[src/rtl/pe_mac_sequencer.sv]
// ---------------------------------------------------------------------------
// pe_mac_sequencer
//
// Control sequencer for one PE MAC datapath (pipelined multiplier feeding a
// pipelined accumulator). For each window it accepts KERNEL_SIZE operand
// pairs, then merges one upstream psum. Once the datapath has drained, it
// flags the finished window sum. This repeats for num_windows windows.
//
// Ports
//   clk, rstn        clock, asynchronous active-low reset
//   start            1-cycle run request, accepted from IDLE only
//   num_windows      windows in the run, sampled with start
//   op_valid/ready   operand pair handshake (ready only in LOAD)
//   psum_in_valid/   upstream psum handshake (ready only in PSUM)
//   psum_in_ready
//   mult_sel         1: accumulator adds product, 0: adds psum input
//   add_en           1: selected operand enters accumulator, 0: bubble
//   acc_clr          restart accumulation (first add of a window)
//   psum_out_valid   1-cycle pulse, window sum available at PE output
//   busy             run in progress (LOAD/PSUM/DRAIN)
//   done             1-cycle pulse at run completion
//   win_cnt          windows completed in the current run
//
// FSM states
//   state   | meaning
//   --------+--------------------------------------------------------------
//   S_IDLE  | waiting for start
//   S_LOAD  | accepting operand pairs, one tap per op_valid cycle
//   S_PSUM  | waiting for the upstream psum
//   S_DRAIN | letting the multiplier/accumulator pipelines empty
//   S_DONE  | one-cycle done pulse, then back to idle
// ---------------------------------------------------------------------------
module pe_mac_sequencer #(
  parameter int KERNEL_SIZE = 3,
  parameter int MULT_LAT    = 2,
  parameter int ACC_DEPTH   = 2,
  parameter int CNT_W       = 16
) (
  input  logic             clk,
  input  logic             rstn,
  input  logic             start,
  input  logic [CNT_W-1:0] num_windows,
  input  logic             op_valid,
  output logic             op_ready,
  input  logic             psum_in_valid,
  output logic             psum_in_ready,
  output logic             mult_sel,
  output logic             add_en,
  output logic             acc_clr,
  output logic             psum_out_valid,
  output logic             busy,
  output logic             done,
  output logic [CNT_W-1:0] win_cnt
);

  localparam int TAP_W     = (KERNEL_SIZE > 1) ? $clog2(KERNEL_SIZE) : 1;
  localparam int DRAIN_CYC = MULT_LAT + ACC_DEPTH;
  localparam int DRN_W     = $clog2(DRAIN_CYC + 1);

  localparam logic [TAP_W-1:0] TAP_LAST = TAP_W'(KERNEL_SIZE - 1);
  // The timer counts down to zero; the zero cycle is the output pulse, so
  // loading DRAIN_CYC-1 puts the pulse DRAIN_CYC cycles after the psum cycle.
  localparam logic [DRN_W-1:0] DRN_LOAD = DRN_W'(DRAIN_CYC - 1);

  typedef enum logic [2:0] {
    S_IDLE,
    S_LOAD,
    S_PSUM,
    S_DRAIN,
    S_DONE
  } state_t;

  // One control slot per cycle travels down the multiplier-latency pipe.
  // An all-zero slot means nothing was issued that cycle.
  typedef struct packed {
    logic sel;
    logic add;
    logic clr;
  } slot_t;

  state_t                      state_q,   state_d;
  logic   [TAP_W-1:0]          tap_cnt_q, tap_cnt_d;
  logic   [DRN_W-1:0]          drain_q,   drain_d;
  logic   [CNT_W-1:0]          win_cnt_q, win_cnt_d;
  logic   [CNT_W-1:0]          num_win_q, num_win_d;
  slot_t  [MULT_LAT-1:0]       pipe_q,    pipe_d;

  slot_t                       slot_in;
  logic   [CNT_W:0]            win_next;
  logic                        drain_tc;

  assign win_next = {1'b0, win_cnt_q} + {{CNT_W{1'b0}}, 1'b1};
  assign drain_tc = (drain_q == '0);

  // -------------------------------------------------------------------------
  // Next-state and counters
  // -------------------------------------------------------------------------
  always_comb begin
    state_d   = state_q;
    tap_cnt_d = tap_cnt_q;
    drain_d   = drain_q;
    win_cnt_d = win_cnt_q;
    num_win_d = num_win_q;

    unique case (state_q)
      S_IDLE: begin
        if (start) begin
          num_win_d = num_windows;
          win_cnt_d = '0;
          tap_cnt_d = '0;
          state_d   = (num_windows == '0) ? S_DONE : S_LOAD;
        end
      end

      S_LOAD: begin
        // op_ready is high throughout LOAD, so op_valid is the handshake.
        if (op_valid) begin
          if (tap_cnt_q == TAP_LAST) begin
            tap_cnt_d = '0;
            state_d   = S_PSUM;
          end else begin
            tap_cnt_d = tap_cnt_q + 1'b1;
          end
        end
      end

      S_PSUM: begin
        if (psum_in_valid) begin
          drain_d = DRN_LOAD;
          state_d = S_DRAIN;
        end
      end

      S_DRAIN: begin
        if (drain_tc) begin
          win_cnt_d = win_cnt_q + 1'b1;
          state_d   = (win_next < {1'b0, num_win_q}) ? S_LOAD : S_DONE;
        end else begin
          drain_d = drain_q - 1'b1;
        end
      end

      S_DONE: begin
        state_d = S_IDLE;
      end

      default: begin
        state_d = S_IDLE;
      end
    endcase
  end

  // -------------------------------------------------------------------------
  // Control slot issue and alignment pipe
  // Tap slots ride the pipe for MULT_LAT cycles so they meet their product.
  // The psum slot enters the same pipe the cycle the psum is consumed; since
  // that is always after the last tap, it comes out behind the last product.
  // A LOAD cycle without op_valid issues a bubble (sel=1, add=0).
  // -------------------------------------------------------------------------
  always_comb begin
    slot_in = '0;
    if (state_q == S_LOAD) begin
      slot_in.sel = 1'b1;
      slot_in.add = op_valid;
      // First accepted tap of the window restarts the accumulator; stalls
      // before it only produce bubbles, so the clear lands on the first add.
      slot_in.clr = op_valid && (tap_cnt_q == '0);
    end else if ((state_q == S_PSUM) && psum_in_valid) begin
      slot_in.sel = 1'b0;
      slot_in.add = 1'b1;
      slot_in.clr = 1'b0;
    end
  end

  always_comb begin
    pipe_d    = pipe_q;
    pipe_d[0] = slot_in;
    for (int i = 1; i < MULT_LAT; i++) begin
      pipe_d[i] = pipe_q[i-1];
    end
  end

  // -------------------------------------------------------------------------
  // Registers
  // -------------------------------------------------------------------------
  always_ff @(posedge clk or negedge rstn) begin
    if (!rstn) begin
      state_q   <= S_IDLE;
      tap_cnt_q <= '0;
      drain_q   <= '0;
      win_cnt_q <= '0;
      num_win_q <= '0;
      pipe_q    <= '0;
    end else begin
      state_q   <= state_d;
      tap_cnt_q <= tap_cnt_d;
      drain_q   <= drain_d;
      win_cnt_q <= win_cnt_d;
      num_win_q <= num_win_d;
      pipe_q    <= pipe_d;
    end
  end

  // -------------------------------------------------------------------------
  // Outputs, decoded from registered state only
  // -------------------------------------------------------------------------
  assign op_ready       = (state_q == S_LOAD);
  assign psum_in_ready  = (state_q == S_PSUM);
  assign busy           = (state_q == S_LOAD) || (state_q == S_PSUM) ||
                          (state_q == S_DRAIN);
  assign done           = (state_q == S_DONE);
  assign psum_out_valid = (state_q == S_DRAIN) && drain_tc;
  assign win_cnt        = win_cnt_q;

  assign mult_sel       = pipe_q[MULT_LAT-1].sel;
  assign add_en         = pipe_q[MULT_LAT-1].add;
  assign acc_clr        = pipe_q[MULT_LAT-1].clr;

endmodule
[config.mk]
export PLATFORM = asap7
export DESIGN_NAME = pe_mac_sequencer
export DESIGN_NICKNAME = d
export VERILOG_FILES = /design/src/rtl/pe_mac_sequencer.sv
export SDC_FILE = /design/constraint.sdc
export NUM_CORES = 1
export LEC_CHECK = 0
export BUFFER_PORTS_ARGS = -buffer_cell BUFx4_ASAP7_75t_R
export CAP_MARGIN = 20
export CELL_PAD_IN_SITES_DETAIL_PLACEMENT = 1
export CELL_PAD_IN_SITES_GLOBAL_PLACEMENT = 2
export CORE_AREA = 1 1 10.9 11.1
export CORNER = BC
export DETAILED_ROUTE_END_ITERATION = 10
export DIE_AREA = 0 0 11.9 12.1
export PLACE_DENSITY = 0.81
export SETUP_SLACK_MARGIN = 20.0
export SYNTH_ARGS = -nofsm -noshare
export SYNTH_HDL_FRONTEND = slang
export SYNTH_SLANG_ARGS = --single-unit
[constraint.sdc]
# times in ps, capacitances in fF
create_clock -name clk -period 527 [get_ports clk]
set_clock_uncertainty 10 [all_clocks]
set_input_delay 79.05 -clock clk [delete_from_list [all_inputs] [get_ports clk]]
set_output_delay 79.05 -clock clk [all_outputs]
set_load 1 [all_outputs]
[asap7_excerpts/config.mk]
# Some lines of asap7/config.mk
# A value set with ?= is a default, which the design's own settings replace.
export DONT_USE_CELLS          = *x1p*_ASAP7* *xp*_ASAP7*
export DONT_USE_CELLS          += SDF* ICG*
export IO_PLACER_H             ?= M4
export IO_PLACER_V             ?= M5
export PLACE_DENSITY ?= 0.60
export MIN_ROUTING_LAYER       ?= M2
export MIN_CLK_ROUTING_LAYER   ?= M4
export MAX_ROUTING_LAYER       ?= M7
[asap7_excerpts/tech.lef]
# Some lines of asap7/lef/asap7_tech_1x_201209.lef
LAYER M1
  TYPE ROUTING ;
  DIRECTION VERTICAL ;
  PITCH 0.036 ;
  WIDTH 0.018 ;
END M1
LAYER M2
  TYPE ROUTING ;
  DIRECTION HORIZONTAL ;
  WIDTH 0.018 ;
  PITCH 0.045 0.036 ;
END M2
LAYER M3
  TYPE ROUTING ;
  DIRECTION VERTICAL ;
  PITCH 0.036 ;
  WIDTH 0.018 ;
END M3
LAYER M4
  TYPE ROUTING ;
  DIRECTION HORIZONTAL ;
  PITCH 0.048 ;
  WIDTH 0.024 ;
END M4
LAYER M5
  TYPE ROUTING ;
  DIRECTION VERTICAL ;
  PITCH 0.048 ;
  WIDTH 0.024 ;
END M5
LAYER M6
  TYPE ROUTING ;
  DIRECTION HORIZONTAL ;
  PITCH 0.064 ;
  WIDTH 0.032 ;
END M6
LAYER M7
  TYPE ROUTING ;
  DIRECTION VERTICAL ;
  PITCH 0.064 ;
  WIDTH 0.032 ;
  TYPE ROUTING ;
  DIRECTION VERTICAL ;
END M7
# Some lines of asap7/lef/asap7sc7p5t_28_R_1x_220121a.lef
SITE asap7sc7p5t
  CLASS CORE ;
  SIZE 0.054 BY 0.270 ;
END asap7sc7p5t
[asap7_excerpts/setRC.tcl]
# Some lines of asap7/setRC.tcl
# kohm/um and fF/um, for estimates until the routed wires are extracted.
set_layer_rc -layer M2 -resistance 4.62311E-02 -capacitance 1.84542E-01
set_layer_rc -layer M3 -resistance 3.63251E-02 -capacitance 1.53955E-01
set_layer_rc -layer M4 -resistance 2.03083E-02 -capacitance 1.89434E-01
set_layer_rc -layer M5 -resistance 1.93005E-02 -capacitance 1.71593E-01
set_layer_rc -layer M6 -resistance 1.18619E-02 -capacitance 1.76146E-01
set_layer_rc -layer M7 -resistance 1.25311E-02 -capacitance 1.47030E-01
set_wire_rc -signal -resistance 3.23151E-02 -capacitance 1.73323E-01
set_wire_rc -clock -resistance 5.13971E-02 -capacitance 1.44549E-01
[asap7_excerpts/cells.lib]
/* Parts of the Liberty data used for synthesis and timing (excerpt, values as in the source).
   Cells: for some kinds of gate, the type with the most total area after synthesis (run 1). Some
   cells of the worst setup path after synthesis (run 1) are included. Some of that path's arcs have
   their delay table, in full. All files have the units and conditions of the first. Everything else
   is left out. */
/* asap7/lib/NLDM/asap7sc7p5t_AO_RVT_FF_nldm_211120.lib.gz */
library (asap7sc7p5t_AO_RVT_FF_nldm_211120) {
  delay_model : table_lookup;
  capacitive_load_unit (1,ff);
  leakage_power_unit : "1pW";
  time_unit : "1ps";
  voltage_unit : "1V";
  nom_temperature : 0;
  nom_voltage : 0.77;
  operating_conditions (PVT_0P77V_0C) {
    process : 1;
    temperature : 0;
    voltage : 0.77;
  }
  cell (AO21x1_ASAP7_75t_R) {
    area : 0.08748;
    leakage_power () {
      value : 82.0151;
    }
    pin (Y) {
      direction : output;
      function : "(A1 * A2) + (B)";
    }
    pin (A1) {
      direction : input;
      capacitance : 0.620008;
    }
    pin (A2) {
      direction : input;
      capacitance : 0.634173;
    }
    pin (B) {
      direction : input;
      capacitance : 0.634463;
    }
  }
}
/* asap7/lib/NLDM/asap7sc7p5t_OA_RVT_FF_nldm_211120.lib.gz */
library (asap7sc7p5t_OA_RVT_FF_nldm_211120) {
  lu_table_template (delay_template_7x7_x1) {
    variable_1 : input_net_transition;
    variable_2 : total_output_net_capacitance;
  }
  cell (OA21x2_ASAP7_75t_R) {
    area : 0.10206;
    pin (Y) {
      direction : output;
      function : "(A1 * B) + (A2 * B)";
      timing () {
        related_pin : "A2";
        timing_sense : positive_unate;
        timing_type : combinational;
        cell_rise (delay_template_7x7_x1) {
          index_1 ("5, 10, 20, 40, 80, 160, 320");
          index_2 ("1.44, 2.88, 5.76, 11.52, 23.04, 46.08, 92.16");
          values ( \
            "15.2143, 17.7537, 22.1247, 30.0631, 45.4002, 75.8248, 136.576", \
            "16.5926, 19.1316, 23.4977, 31.4478, 46.7988, 77.2226, 137.975", \
            "19.3188, 21.8512, 26.2193, 34.1652, 49.5141, 79.9477, 140.704", \
            "23.0486, 25.6471, 30.0836, 38.1596, 53.4996, 83.9296, 144.691", \
            "27.9889, 30.6304, 35.08, 43.1209, 58.5988, 89.0958, 149.844", \
            "34.1235, 36.9987, 41.5767, 49.6588, 64.9275, 95.4723, 156.282", \
            "41.4966, 44.7201, 49.645, 57.9895, 73.3779, 103.632, 164.604" \
          );
        }
      }
    }
    pin (A1) {
      direction : input;
      capacitance : 0.618357;
    }
    pin (A2) {
      direction : input;
      capacitance : 0.64849;
    }
    pin (B) {
      direction : input;
      capacitance : 0.636321;
    }
  }
}
/* asap7/lib/NLDM/asap7sc7p5t_SIMPLE_RVT_FF_nldm_211120.lib.gz */
library (asap7sc7p5t_SIMPLE_RVT_FF_nldm_250407) {
  lu_table_template (delay_template_7x7) {
    variable_1 : input_net_transition;
    variable_2 : total_output_net_capacitance;
  }
  cell (NOR2x1_ASAP7_75t_R) {
    area : 0.08748;
    cell_leakage_power : 45.8729;
    leakage_power () {
      value : 45.8729;
    }
    pin (Y) {
      direction : output;
      function : "(!A * !B)";
    }
    pin (A) {
      direction : input;
      capacitance : 1.08944;
    }
    pin (B) {
      direction : input;
      capacitance : 1.10419;
    }
  }
  cell (OR5x1_ASAP7_75t_R) {
    area : 0.11664;
    pin (Y) {
      direction : output;
      function : "(A) + (B) + (C) + (D) + (E)";
      timing () {
        related_pin : "E";
        timing_sense : positive_unate;
        timing_type : combinational;
        cell_fall (delay_template_7x7) {
          index_1 ("5, 10, 20, 40, 80, 160, 320");
          index_2 ("0.72, 1.44, 2.88, 5.76, 11.52, 23.04, 46.08");
          values ( \
            "31.5083, 34.6834, 39.835, 48.3359, 63.0679, 90.3514, 143.77", \
            "32.3439, 35.5111, 40.6736, 49.1681, 63.9006, 91.1815, 144.6", \
            "33.7983, 36.968, 42.1233, 50.6051, 65.3382, 92.6386, 146.06", \
            "36.176, 39.3605, 44.5211, 53.0345, 67.7755, 95.0875, 148.482", \
            "39.1863, 42.4702, 47.7857, 56.4203, 71.3412, 98.781, 152.188", \
            "43.464, 46.8916, 52.3713, 61.2829, 76.4368, 104.05, 157.606", \
            "50.9656, 54.6716, 60.5459, 69.905, 85.5438, 113.487, 167.243" \
          );
        }
      }
    }
    pin (A) {
      direction : input;
      capacitance : 0.56734;
    }
    pin (B) {
      direction : input;
      capacitance : 0.522478;
    }
    pin (C) {
      direction : input;
      capacitance : 0.520474;
    }
    pin (D) {
      direction : input;
      capacitance : 0.52088;
    }
    pin (E) {
      direction : input;
      capacitance : 0.561649;
    }
  }
  cell (XNOR2x2_ASAP7_75t_R) {
    area : 0.16038;
    cell_leakage_power : 154.365;
    leakage_power () {
      value : 154.365;
    }
    pin (Y) {
      direction : output;
      function : "(A * B) + (!A * !B)";
    }
    pin (A) {
      direction : input;
      capacitance : 1.08224;
    }
    pin (B) {
      direction : input;
      capacitance : 1.01434;
    }
  }
}
/* asap7/lib/NLDM/asap7sc7p5t_SEQ_RVT_FF_nldm_220123.lib */
library (asap7sc7p5t_SEQ_RVT_FF_nldm_220123) {
  cell (DFFASRHQNx1_ASAP7_75t_R) {
    area : 0.37908;
    leakage_power () {
      value : 190.671;
    }
    pin (QN) {
      direction : output;
      function : "IQN";
    }
    pin (CLK) {
      direction : input;
      capacitance : 0.503152;
    }
    pin (D) {
      direction : input;
      capacitance : 0.623429;
    }
    pin (RESETN) {
      direction : input;
      capacitance : 0.802909;
    }
    pin (SETN) {
      direction : input;
      capacitance : 1.16446;
    }
    ff (IQN,IQNN) {
      clear : "!SETN";
      clocked_on : "CLK";
      next_state : "!D";
      preset : "!RESETN";
    }
  }
}
* Word level (Yosys, flattened, before mapping)
Cells that the tools add are included.
** Storage, ports and cells
- Output and inout port bits :: 24
- Memory bits (writable) :: 0
- Bits in read-only memories :: 0
- Input bits :: 21
- Memories :: 0
- Bits in latches :: 0
- Register bits :: 46
** Cells by class
- Shift operators :: 0
- $lt $le $gt $ge :: 1
- Equal/unequal tests :: 11
- Multiplexer cells :: 19
- Bitwise operators :: 0
- Divide/modulo/power cells :: 0
- Multiply operators :: 0
- Reduce and logical (&&, ||, !) cells :: 17
- Add/subtract/negate cells :: 4
** Operators by type and width (number)
- two-way mux 16 bit :: 2
- case mux 16 bit (2 select lines) :: 1
- two-way mux 3 bit :: 9
- adder 16 x 1 -> 17 bit (second input constant) :: 1
- less-than comparator 17 x 16 -> 1 bit :: 1
- adder 16 x 1 -> 16 bit (second input constant) :: 1
- logical NOT 16 bit :: 1
- case mux 3 bit (4 select lines) :: 1
- != test 2 bit (second input constant) :: 5
- AND reduction 3 bit :: 3
- two-way mux 2 bit :: 4
- == test 3 x 2 -> 1 bit (second input constant) :: 2
- logical NOT 3 bit :: 2
- case mux 3 bit (2 select lines) :: 1
- nonzero test 2 bit :: 3
- AND reduction 5 bit :: 1
- case mux 2 bit (2 select lines) :: 1
- == test 3 x 1 -> 1 bit (second input constant) :: 1
- == test 3 bit (second input constant) :: 1
- logical AND 1 bit :: 3
- subtractor 3 x 1 -> 3 bit (second input constant) :: 1
- adder 2 x 1 -> 2 bit (second input constant) :: 1
- == test 2 bit (second input constant) :: 1
- logical NOT 2 bit :: 1
- 3 further kinds :: 4

* Longest topological paths before layout
Gate-level depths: netlist (run 1).
- Depth after elaboration :: 5
- Gate-level depth with buffers :: 12
- Depth with buffers taken out :: 9

* Worst setup path before layout (run 1)
No wires, ideal clock.
- Path kind :: flip-flop to flip-flop
- Start point :: register win_cnt_q[0] (netlist: win_cnt[0])
- End point :: register state_q[2]
- Data required time :: 502.4 ps
- Period minus slack after synthesis :: 324.9 ps
- Arrival :: 300.2 ps
- Slack :: 202.1 ps
- Path buffers :: 1
- Library setup time :: 14.6 ps
- Cell stages (with the launch flop) :: 11
- Cell sequence :: DFFASRHQNx1 OR5x1 BUFx6f OR4x2 OR3x2 XNOR2x2 XOR2x2 AND5x1 AO22x1 AO21x2 OA21x2
** On the way
- Word-level cells in the longest chain between the ends :: 5
** RTL lines
- from (decl) :: line 84 : logic [CNT_W-1:0] win_cnt_q, win_cnt_d;
- from (signal assigned) :: line 198 : win_cnt_q <= win_cnt_d;
- adder 16 x 1 -> 17 bit :: line 92 : assign win_next = {1'b0, win_cnt_q} + {{CNT_W{1'b0}}, 1'b1};
- less-than comparator 17 x 16 -> 1 bit :: line 137 : state_d = (win_next < {1'b0, num_win_q}) ? S_LOAD : S_DONE;
- two-way mux 3 bit :: line 137
- two-way mux 3 bit :: line 135 : if (drain_tc) begin
- case mux 3 bit (4 select lines) :: line 105 : unique case (state_q)
- to (signal assigned) :: line 195 : state_q <= state_d;
- to (decl) :: line 81 : state_t state_q, state_d;
No other way between the ends. The select of a mux whose other input is x is not followed.
A chain may end at the register's enable or synchronous reset.

* Final worst setup path (run 1)
- Start point :: register state_q[0]
- End point :: output psum_out_valid
** On the way
- Word-level cells in the longest chain between the ends :: 2
** RTL lines
- == test 3 x 2 -> 1 bit :: line 212 : assign psum_out_valid = (state_q == S_DRAIN) && drain_tc;
- logical AND 1 bit :: line 212
- to (decl) :: line 50 : output logic psum_out_valid,
No other way between the ends.

* Cells and area after synthesis (run 1), for the excerpt's cell types
** Cells by type
- DFFASRHQNx1 :: number 46, total area 17.438 µm²
- AO21x1 :: number 38, total area 3.324 µm²
- NOR2x1 :: number 24, total area 2.100 µm²
- XNOR2x2 :: number 10, total area 1.604 µm²
- OA21x2 :: number 10, total area 1.021 µm²
- OR5x1 :: number 3, total area 0.350 µm²
- other types (25) :: number 147, total area 13.414 µm²
- total :: number 278, total area 39.249 µm²

* Worst setup path after synthesis (run 1), arc by arc
No wires, ideal clock.
** Launch
- Path kind :: flip-flop to flip-flop
- Clock arrival at the launching flip-flop :: 0.0 ps
** Arc by arc
- DFFASRHQNx1 :: arc CLK -> QN, edge in and out rise -> fall, input slew 0.0 ps, fanout 7, load 4.71 fF, cell delay 51.4 ps, arrival at the output 51.4 ps
- OR5x1 :: arc E -> Y, edge in and out fall -> fall, input slew 35.5 ps, fanout 1, load 1.33 fF, cell delay 38.3 ps, arrival at the output 89.7 ps
- BUFx6f :: arc A -> Y, edge in and out fall -> fall, input slew 14.9 ps, fanout 9, load 7.77 fF, cell delay 17.5 ps, arrival at the output 107.2 ps
- OR4x2 :: arc C -> Y, edge in and out fall -> fall, input slew 10.2 ps, fanout 6, load 4.92 fF, cell delay 39.1 ps, arrival at the output 146.2 ps
- OR3x2 :: arc C -> Y, edge in and out fall -> fall, input slew 21.3 ps, fanout 3, load 2.04 fF, cell delay 28.4 ps, arrival at the output 174.7 ps
- XNOR2x2 :: arc B -> Y, edge in and out fall -> rise, input slew 12.3 ps, fanout 4, load 2.66 fF, cell delay 24.3 ps, arrival at the output 198.9 ps
- XOR2x2 :: arc B -> Y, edge in and out rise -> rise, input slew 12.6 ps, fanout 1, load 0.56 fF, cell delay 24.5 ps, arrival at the output 223.5 ps
- AND5x1 :: arc E -> Y, edge in and out rise -> rise, input slew 6.7 ps, fanout 1, load 0.47 fF, cell delay 28.8 ps, arrival at the output 252.3 ps
- AO22x1 :: arc B2 -> Y, edge in and out rise -> rise, input slew 10.9 ps, fanout 1, load 0.62 fF, cell delay 16.5 ps, arrival at the output 268.8 ps
- AO21x2 :: arc A1 -> Y, edge in and out rise -> rise, input slew 8.5 ps, fanout 2, load 1.87 fF, cell delay 16.4 ps, arrival at the output 285.2 ps
- OA21x2 :: arc A2 -> Y, edge in and out rise -> rise, input slew 9.7 ps, fanout 1, load 0.62 fF, cell delay 15.1 ps, arrival at the output 300.2 ps
** At the end point
- Arrival :: 300.2 ps
- Data required time :: 502.4 ps
- Slack :: 202.1 ps

==> results of run 1 <==
[layout by cell type, fill, tap and decap left out]
cell / count
AO221x1: 4
BUFx8: 1
AND4x1: 1
OA21x2: 10
DFFASRHQNx1: 46
OR5x1: 3
AOI21x1: 5
XOR2x2: 4
TIEHIx1: 46
XNOR2x2: 10
AND5x1: 2
BUFx2: 5
AO32x1: 9
NOR2x2: 1
OR3x2: 2
OR3x1: 8
AO21x2: 1
BUFx4: 44
NOR2x1: 24
AO21x1: 38
MAJx2: 2
AND2x2: 3
OA211x2: 6
OR4x2: 1
OR4x1: 3
AO22x1: 7
OA222x2: 1
OAI21x1: 9
INVx1: 36
INVx3: 2
AND3x1: 12
NAND2x1: 5
OR2x2: 9
[how the worst min path moves through the flow]
stage,startpoint,end,slack (ps),depth (start not counted)
6_report,pipe_d[4],add_en,19,1
5_1_grt,pipe_d[4],add_en,20,1
4_1_cts,pipe_d[4],add_en,19,1
3_5_place_dp,pipe_d[5],mult_sel,21,1
3_3_place_gp,pipe_d[5],mult_sel,21,1
2_1_floorplan,pipe_d[3],acc_clr,21,1
[per-layer routing]
metal  GRT usage [%]  vias to the layer above  wire length [um]  part of all wire [%]
M7                 0                        -                 0                     0
M6                 0                        0                 0                     0
M5              1.96                        0                22                   2.7
M4              2.28                       31                52                   6.5
M3              14.2                      118               405                    51
M2              16.1                     1568               320                    40
M1                 -                     1078                 -                     -
[cell type report]
type	count	area [sq um]	area share (%)
multi-input cells	180	18.8	39.9
flip-flops and latches	46	17.4	37.0
repair buffers	44	4.49	9.52
well taps	74	2.16	4.57
tie cells	46	2.01	4.27
inverters	36	1.57	3.34
clock buffers	6	0.539	1.14
clock inverters	2	0.146	0.309
[through the flow]
stage	power (mW)	setup WS (ps)	std cells	cell area (sq um)	util, %
floorplan	0.418	202	323	41.2	-
global placement	0.460	183	426	46.5	47.3
detailed placement	0.461	179	426	46.5	47.3
CTS	0.528	136	434	47.2	48.0
global route	0.547	118	434	47.2	48.0
finish	0.524	136	434	47.2	48.0
[cell families after synthesis]
group / Yosys count / synth area share (%)
adders and majority gates: 2 / 0.669
AOI/OAI and AO/OA: 90 / 24.2
buffers and inverters: 51 / 7.54
xor gates and xnor gates: 14 / 5.72
and+or+nand+nor: 74 / 17.3
other: 1 / 0.111
DFF: 46 / 44.4
[power groups by stage]
stage	registers [mW]	clock network, mW	logic [mW]
2_1_floorplan	0.202	0	0.216
3_3_place_gp	0.212	0	0.247
3_5_place_dp	0.213	0	0.248
4_1_cts	0.209	0.0695	0.249
5_1_grt	0.212	0.0732	0.261
6_report	0.209	0.0678	0.248
[registers in the layout (all words and copies together), names as in the netlist]
signal and cells:
num_win_q 16, win_cnt 16, drain_q 3, pipe_d 3, state_q 3, tap_cnt_q 2
acc_clr 1, add_en 1, mult_sel 1
[critical path, delay by kind of cell, from the launching register on]
kind,cells,cell delay (ps)
buffers and inverters,3,102
and+or+nand+nor,2,87
DFF,1,65
==> results.py, run 1 <==
metrics = {
    "status": {
        "status": "complete, no violations",
    },
    "logic_synthesis": {
        "synthTopCellsByArea": "DFFASRHQNx1 (44%), AO21x1 (8.5%), NOR2x1 (5.3%), XNOR2x2 (4.1%), INVx1 (4.0%)",
        "synth.top_cells.by_count": "DFFASRHQNx1 (46), AO21x1 (38), INVx1 (36)",
        "synth_flop_cell": "DFFASRHQNx1",
        "synthMostInstantiatedCell": "DFFASRHQNx1",
        "synth_top_area_cell": "DFFASRHQNx1",
        "yosys.cell_types.count": 31,
        "netlist_area_sq_um": 39.2,
        "syn_inst": 278,
        "yosys.area.top_type_share_pct": 44.4,
        "synth.ff_latch_count": 46,
        "synth_warnings": 1,
        "async_flop_share_pct": 100,
        "ys_seq_area_share_pct": 44.4,
        "avgSynthCellArea_sq_um": 0.141,
    },
    "pwr": {
        "p_seq_share_pct": 39.8,
        "clockPowerShare_pct": 12.9,
        "p_per_area_nw_per_um2": 11100,
        "p_sw_mw": 0.204,
        "leakagePower_nw": 23.4,
        "max-vdd-ir-drop_v": 0.00280,
        "p_comb_share_pct": 47.2,
        "p_int_mw": 0.320,
        "swShare_pct": 38.9,
    },
    "timing": {
        "maxSlewHeadroom_pct": 34.1,
        "slew_viol_final": 0,
        "period_needed_ps": 391,
        "finalCritPeriodShare_pct": 74.2,
        "whs_ps": 18.5,
        "fmax_mhz": 2560,
        "rsz0062_at_grt": "false",
        "tightest_slew_ps": 211,
        "tns_ps": 0,
        "setup-violations-final": 0,
        "hold_viol": 0,
    },
    "final_layout": {
        "fill_cells": 669,
        "area_growth_pct": 20.2,
        "diodes": 0,
        "finalNetCount": 380,
        "final_layout_size_suffix_gt1_share_pct": 28.3,
    },
    "routing": {
        "wirelength_um": 801,
        "ant_nets": 0,
        "route.vias.total": 2795,
        "drc_errors": 0,
        "via_per_inst": 6.44,
        "drt_iter0_markers": 79,
        "detail_route.wl_per_cell_um": 1.85,
        "first_pass_iters": 4,
    },
    "floorplanning": {
        "ios": 45,
        "fp-row-count": 37,
        "die_y_um": 12.1,
        "start_util_pct": 40.0,
        "core_sq_um": 98.2,
        "dieArea_sq_um": 144,
        "die_w_um": 11.9,
    },
    "critical_path": {
        "slowest_delay_ps": 65,
        "path_common_cell": "INVx1",
        "rr_worst_depth": 9,
        "crit_arrival_ps": 302,
        "endpoint": "psum_out_valid",
        "required_ps": 438,
        "rr_endpoint": "state_q[0]",
        "reg2reg_slack_ps": 173,
        "critPathCaptureType": "primary output",
        "path_class": "flip-flop to primary output",
        "critPathMaxFanout": 12,
        "r2r-start": "win_cnt[1]",
        "critPathLaunchType": "flip-flop",
        "critical-path-slowest-cell": "DFFASRHQNx1",
        "path_cells": "INVx1, AND3x1, NAND2x1, INVx1, BUFx4",
        "cp-startpoint": "state_q[0]",
    },
    "clock_network": {
        "cts_hold_buf": 0,
        "ctsResizeCount": 0,
        "postCtsSetupBuffers": 0,
        "clock-sinks": 46,
        "cts_max_path_buffers": 2,
        "root_buffer": "BUFx2",
        "cts_buffers": 5,
        "path_clk_slew_ps": 31,
        "cts_max_level": 2,
        "tritoncts": "built",
        "worstSkewPairLatency_ps": 42,
    },
    "placement": {
        "gp_congestion": 0.520,
        "port_buffers": 44,
        "hpwl_um": 613,
    },
    "worst_hold_path": {
        "hp-class": "flip-flop to flip-flop",
    },
    "flow_run": {
        "max_cap_violations": 0,
    },
    "global_route": {
        "grt_first_pass_wirelength_um": 1310,
        "grt_max_degree": 47,
        "grtUsageTotal_pct": 7.07,
        "gr-total-overflow": 0,
        "grt_pass1_vias": 2681,
    },
}
(Power assumes the default switching activity.)
==> inputs of run 2 (changes only) <==
--- a/config.mk
+++ b/config.mk
@@ -9,11 +9,11 @@
 export CAP_MARGIN = 20
 export CELL_PAD_IN_SITES_DETAIL_PLACEMENT = 1
 export CELL_PAD_IN_SITES_GLOBAL_PLACEMENT = 2
-export CORE_AREA = 1 1 10.9 11.1
+export CORE_AREA = 1 1 11.7 11.9
 export CORNER = BC
 export DETAILED_ROUTE_END_ITERATION = 10
-export DIE_AREA = 0 0 11.9 12.1
-export PLACE_DENSITY = 0.81
+export DIE_AREA = 0 0 12.7 12.9
+export PLACE_DENSITY = 0.74
 export SETUP_SLACK_MARGIN = 20.0
 export SYNTH_ARGS = -nofsm -noshare
 export SYNTH_HDL_FRONTEND = slang
==> constraint.sdc (replaced) <==
# times in ps, capacitances in fF
create_clock -name clk -period 335 [get_ports clk]
set_clock_uncertainty 10 [all_clocks]
set_input_delay 50.25 -clock clk [delete_from_list [all_inputs] [get_ports clk]]
set_output_delay 50.25 -clock clk [all_outputs]
set_load 1 [all_outputs]
==> results.py, run 2 (synthesis gave the netlist of run 1 again) <==
metrics = {
    "routing": {
        "wl_m2_um": 350,
        "drt_iter0_markers": 37,
        "via_per_inst": 6.45,
        "drc_errors": 0,
        "wl_m3_um": 435,
        "ant_nets": 0,
        "wl_m4_um": 47,
        "route.vias.total": 2894,
        "first_pass_iters": 2,
        "detail_route.wl_per_cell_um": 1.92,
        "wirelength_um": 861,
    },
    "final_layout": {
        "final_common_cell": "BUFx4",
        "final_cell_mix": "BUFx4 (49), DFFASRHQNx1 (46), TIEHIx1 (46), AO21x1 (38), INVx1 (36)",
        "final_layout_size_suffix_gt1_share_pct": 30.4,
        "final_cells": 449,
        "final_util_pct": 42.1,
        "diodes": 0,
        "finalInstanceArea_sq_um": 48.4,
        "finalNetCount": 391,
        "area_growth_pct": 23.3,
    },
    "clock_network": {
        "tritoncts": "built",
        "cts_max_level": 2,
        "worstSkewPairLatency_ps": 43,
        "clock-sinks": 46,
        "cts_max_path_buffers": 2,
        "root_buffer": "BUFx4",
        "path_clk_slew_ps": 19,
        "cts_hold_buf": 0,
        "cts_buffers": 5,
    },
    "placement": {
        "pre_cts_slack_ps": 20.5,
        "port_buffers": 44,
        "hpwl_um": 658,
        "place_area_sq_um": 47.5,
        "dpl.cell_count": 441,
        "gp_congestion": 0.541,
    },
    "floorplanning": {
        "die_y_um": 12.9,
        "die_w_um": 12.7,
        "core_sq_um": 115,
        "dieArea_sq_um": 164,
        "fp-row-count": 40,
        "start_util_pct": 34.2,
        "ios": 45,
    },
    "flow_run": {
        "max_cap_violations": 0,
    },
    "global_route": {
        "gr-total-overflow": 0,
        "grt_max_degree": 47,
        "grtUsageTotal_pct": 6.55,
        "grt_pass1_vias": 2752,
        "grt_first_pass_wirelength_um": 1380,
    },
    "timing": {
        "maxSlewHeadroom_pct": 67.8,
        "setup_ws_ps": 28.4,
        "tns_ps": 0,
        "whs_ps": 9.32,
        "finalCritPeriodShare_pct": 91.5,
        "slew_viol_final": 0,
        "rsz0062_at_grt": "false",
        "setup-violations-final": 0,
        "period_needed_ps": 307,
        "tightest_slew_ps": 103,
        "hold_viol": 0,
        "fmax_mhz": 3260,
    },
    "critical_path": {
        "critPathCaptureType": "flip-flop",
        "reg2reg_slack_ps": 28,
        "path_class": "flip-flop to flip-flop",
        "crit_arrival_ps": 326,
        "r2r-start": "win_cnt[1]",
        "required_ps": 354,
        "critPathMaxFanout": 7,
        "critPathLaunchType": "flip-flop",
        "rr_endpoint": "state_q[0]",
        "rr_worst_depth": 9,
    },
    "status": {
        "status": "complete, no violations",
    },
    "pwr": {
        "max-vdd-ir-drop_v": 0.00420,
        "total_power_mw": 0.846,
        "p_per_area_nw_per_um2": 17500,
        "leakagePower_nw": 25.1,
    },
    "worst_hold_path": {
        "hp-class": "primary input to async pin",
    },
}
[run 2: cell types whose count changed in the layout (fill, tap and decap cells not counted)]
cell and change:
INVx3 -2, BUFx6f +1, BUFx2 -5, OR5x2 +1, BUFx3 +10, BUFx4 +5
OR5x1 -1
[run 2: routing by layer]
layer / GRT usage (%) / share of wire (%) / up-vias
M7: 0 / 0 / -
M6: 0 / 0 / 0
M5: 2.02 / 3.1 / 0
M4: 1.80 / 5.5 / 32
M3: 13.4 / 51 / 119
M2: 14.7 / 41 / 1645
M1: - / - / 1098
[run 2: repair_timing]
action / in CTS / in global routing
pin swaps: 0 / 0
endpoints found under the setup margin: 2 / 2
setup buffers: 0 / 2
gates resized for setup: 1 / 0
[run 2: area by class of cell]
| cell class | instances | area [sq um] |
|---|---|---|
| Clock buffer | 6 | 0.685 |
| Fill cell | 733 | 66.5 |
| Inverter | 36 | 1.57 |
| Multi-Input combinational cell | 180 | 18.8 |
| Sequential cell | 46 | 17.4 |
| Tap cell | 80 | 2.33 |
| Tie cell | 46 | 2.01 |
| Timing Repair Buffer | 55 | 5.51 |
[run 2: how the worst max path moves through the flow]
| stage | end | depth (start not counted) | slack (ps) | from |
|---|---|---|---|---|
| detailed placement | state_q[0] | 9 | 20 | win_cnt[3] |
| global placement | state_q[0] | 9 | 27 | win_cnt[3] |
| floorplan | state_q[2] | 11 | 15 | win_cnt[1] |
| finish | state_q[0] | 9 | 28 | win_cnt[1] |
| global route | state_q[0] | 9 | 22 | win_cnt[3] |
| CTS | state_q[0] | 9 | 22 | win_cnt[3] |
[run 2: power by group]
part / internal, mW / leakage, nW / switching (mW)
combinational: 0.213 / 19.5 / 0.193
sequential: 0.262 / 5.01 / 0.0652
clock: 0.0495 / 0.533 / 0.0640
[run 2: critical path, stage by stage, from the launching register on]
cell and delay [ps]:
DFFASRHQNx1 45, OR5x1 39, OR4x2 40, OR5x2 53, NOR2x2 13, AO32x1 23
AOI21x1 9, OA211x2 29, AO21x2 20, AOI21x1 8
==> inputs of run 3 (changes only) <==
==> constraint.sdc (replaced) <==
# times in ps, capacitances in fF
create_clock -name clk -period 250 [get_ports clk]
set_clock_uncertainty 10 [all_clocks]
set_input_delay 37.5 -clock clk [delete_from_list [all_inputs] [get_ports clk]]
set_output_delay 37.5 -clock clk [all_outputs]
set_load 1 [all_outputs]
==> results.py, run 3 (synthesis gave the netlist of run 1 again) <==
metrics = {
    "final_layout": {
        "final_common_cell": "BUFx4",
        "final_cell_mix": "BUFx4 (49), DFFASRHQNx1 (46), TIEHIx1 (46), AO21x1 (37), BUFx3 (37)",
        "diodes": 0,
        "finalNetCount": 429,
        "final_layout_size_suffix_gt1_share_pct": 36.9,
        "area_growth_pct": 31.7,
        "final_cells": 487,
        "finalInstanceArea_sq_um": 51.7,
    },
    "critical_path": {
        "critical-path-slowest-cell": "DFFASRHQNx1",
        "rr_worst_depth": 9,
        "crit_arrival_ps": 312,
        "slowest_delay_ps": 44,
        "rr_endpoint": "state_q[2]",
        "critPathMaxFanout": 4,
        "reg2reg_slack_ps": -42,
        "r2r-start": "win_cnt[1]",
        "critPathCaptureType": "flip-flop",
        "required_ps": 270,
        "critPathLaunchType": "flip-flop",
        "path_cells": "OR5x1, OR4x2, OR3x2, XNOR2x2, XOR2x2, AND5x1, AO22x1, AO21x2, OA21x2",
        "path_class": "flip-flop to flip-flop",
    },
    "floorplanning": {
        "ios": 45,
        "core_sq_um": 115,
        "die_y_um": 12.9,
        "dieArea_sq_um": 164,
        "start_util_pct": 34.2,
        "die_w_um": 12.7,
        "fp-row-count": 40,
    },
    "pwr": {
        "total_power_mw": 1.19,
        "leakagePower_nw": 28.9,
        "max-vdd-ir-drop_v": 0.00683,
        "p_per_area_nw_per_um2": 23000,
    },
    "clock_network": {
        "clock-sinks": 46,
        "worstSkewPairLatency_ps": 43,
        "root_buffer": "BUFx4",
        "cts_buffers": 5,
        "tritoncts": "built",
        "path_clk_slew_ps": 18,
        "cts_max_level": 2,
        "cts_max_path_buffers": 2,
    },
    "global_route": {
        "grt_pass1_vias": 2856,
        "grt_first_pass_wirelength_um": 1440,
        "gr-total-overflow": 0,
        "grt_max_degree": 47,
        "grtUsageTotal_pct": 6.88,
    },
    "routing": {
        "route.vias.total": 3071,
        "ant_nets": 0,
        "detail_route.wl_per_cell_um": 1.87,
        "wirelength_um": 913,
        "drt_iter0_markers": 62,
        "first_pass_iters": 4,
        "drc_errors": 0,
        "via_per_inst": 6.31,
    },
    "timing": {
        "finalCritPeriodShare_pct": 117,
        "setup-violations-final": 2,
        "setup_ws_ps": -41.5,
        "rsz0062_at_grt": "true",
        "tightest_slew_ps": 90.7,
        "slew_viol_final": 0,
        "hold_viol": 0,
        "maxSlewHeadroom_pct": 71.7,
        "period_needed_ps": 292,
        "fmax_mhz": 3430,
    },
    "placement": {
        "place_area_sq_um": 49.5,
        "port_buffers": 44,
        "dpl.cell_count": 463,
        "hpwl_um": 686,
        "gp_congestion": 0.541,
    },
    "worst_hold_path": {
        "min_to": "num_win_q[15]",
        "hold_path_depth": 2,
        "hp-class": "primary input to flip-flop",
        "min-delay-start": "num_windows[15]",
    },
    "status": {
        "status": "finished, violations left",
        "violations": "negative setup slack",
    },
    "flow_run": {
        "max_cap_violations": 0,
    },
}
-- run 3: cell count changes in the layout (fill, tap and decap cells not counted) --
cell,delta
AND2x2,-1
AND2x4,+1
AO21x1,-1
AO21x2,+1
BUFx2,+10
BUFx3,+27
BUFx6f,+1
OR5x1,+1
OR5x2,-1
-- run 3: final cells by class --
| type | instances | area (sq um) |
|---|---|---|
| clock buffers | 6 | 0.685 |
| inverters | 36 | 1.57 |
| well taps | 80 | 2.33 |
| multi-input cells | 180 | 18.9 |
| repair buffers | 93 | 8.75 |
| fillers | 770 | 63.2 |
| flip-flops and latches | 46 | 17.4 |
| tie cells | 46 | 2.01 |
-- run 3: report_power, final --
| part | leakage (nW) | total (mW) | internal, mW | switching (mW) |
|---|---|---|---|---|
| logic | 23.3 | 0.617 | 0.327 | 0.291 |
| registers | 5.01 | 0.420 | 0.350 | 0.0696 |
| clock network | 0.533 | 0.152 | 0.0663 | 0.0855 |
-- run 3: repair_timing --
| item | 4_1_cts | 5_1_grt |
|---|---|---|
| hold endpoints to repair | 12 | 9 |
| hold buffers | 1 | 9 |
| pin swaps | 5 | 3 |
| setup endpoints to repair | 5 | 8 |
| gates resized for setup | 1 | 1 |
| setup buffers | 5 | 3 |
-- run 3: stage by stage --
step | util (%) | setup TNS (ps) | hold WS, ps | worst slack, ps
2_1_floorplan | - | -142 | 10.6 | -69.3
3_3_place_gp | 43.1 | -71.6 | 20.9 | -37.8
3_5_place_dp | 43.1 | -78.5 | 21.2 | -40.9
4_1_cts | 44.2 | -83.0 | 0.327 | -42.2
5_1_grt | 45.0 | -94.6 | 0.0964 | -47.1
6_report | 45.0 | -81.9 | 1.87 | -41.5
-- run 3: critical path, delay by kind of cell (launching register included) --
kind | cells | cell delay (ps)
AO/OA/AOI/OAI | 3 | 50
XOR/XNOR | 2 | 47
flip-flops | 1 | 44
AND/OR/NAND/NOR | 4 | 127
-- run 3: how the worst max path moves through the flow --
stage | slack [ps] | depth (start not counted) | to | start
detailed placement | -41 | 9 | state_q[2] | win_cnt[1]
CTS | -42 | 9 | state_q[2] | win_cnt[0]
global placement | -38 | 9 | state_q[2] | win_cnt[1]
finish | -42 | 9 | state_q[2] | win_cnt[1]
global route | -47 | 9 | state_q[2] | win_cnt[1]
floorplan | -69 | 11 | state_q[2] | win_cnt[1]
-- run 3: per-layer routing --
metal / share of wire (%) / global-route usage (%) / wire, um
M2: 43 / 15.9 / 390
M3: 49 / 13.9 / 448
M4: 4.8 / 1.64 / 44
M5: 3.3 / 2.20 / 30
M6: 0 / 0 / 0
M7: 0 / 0 / 0
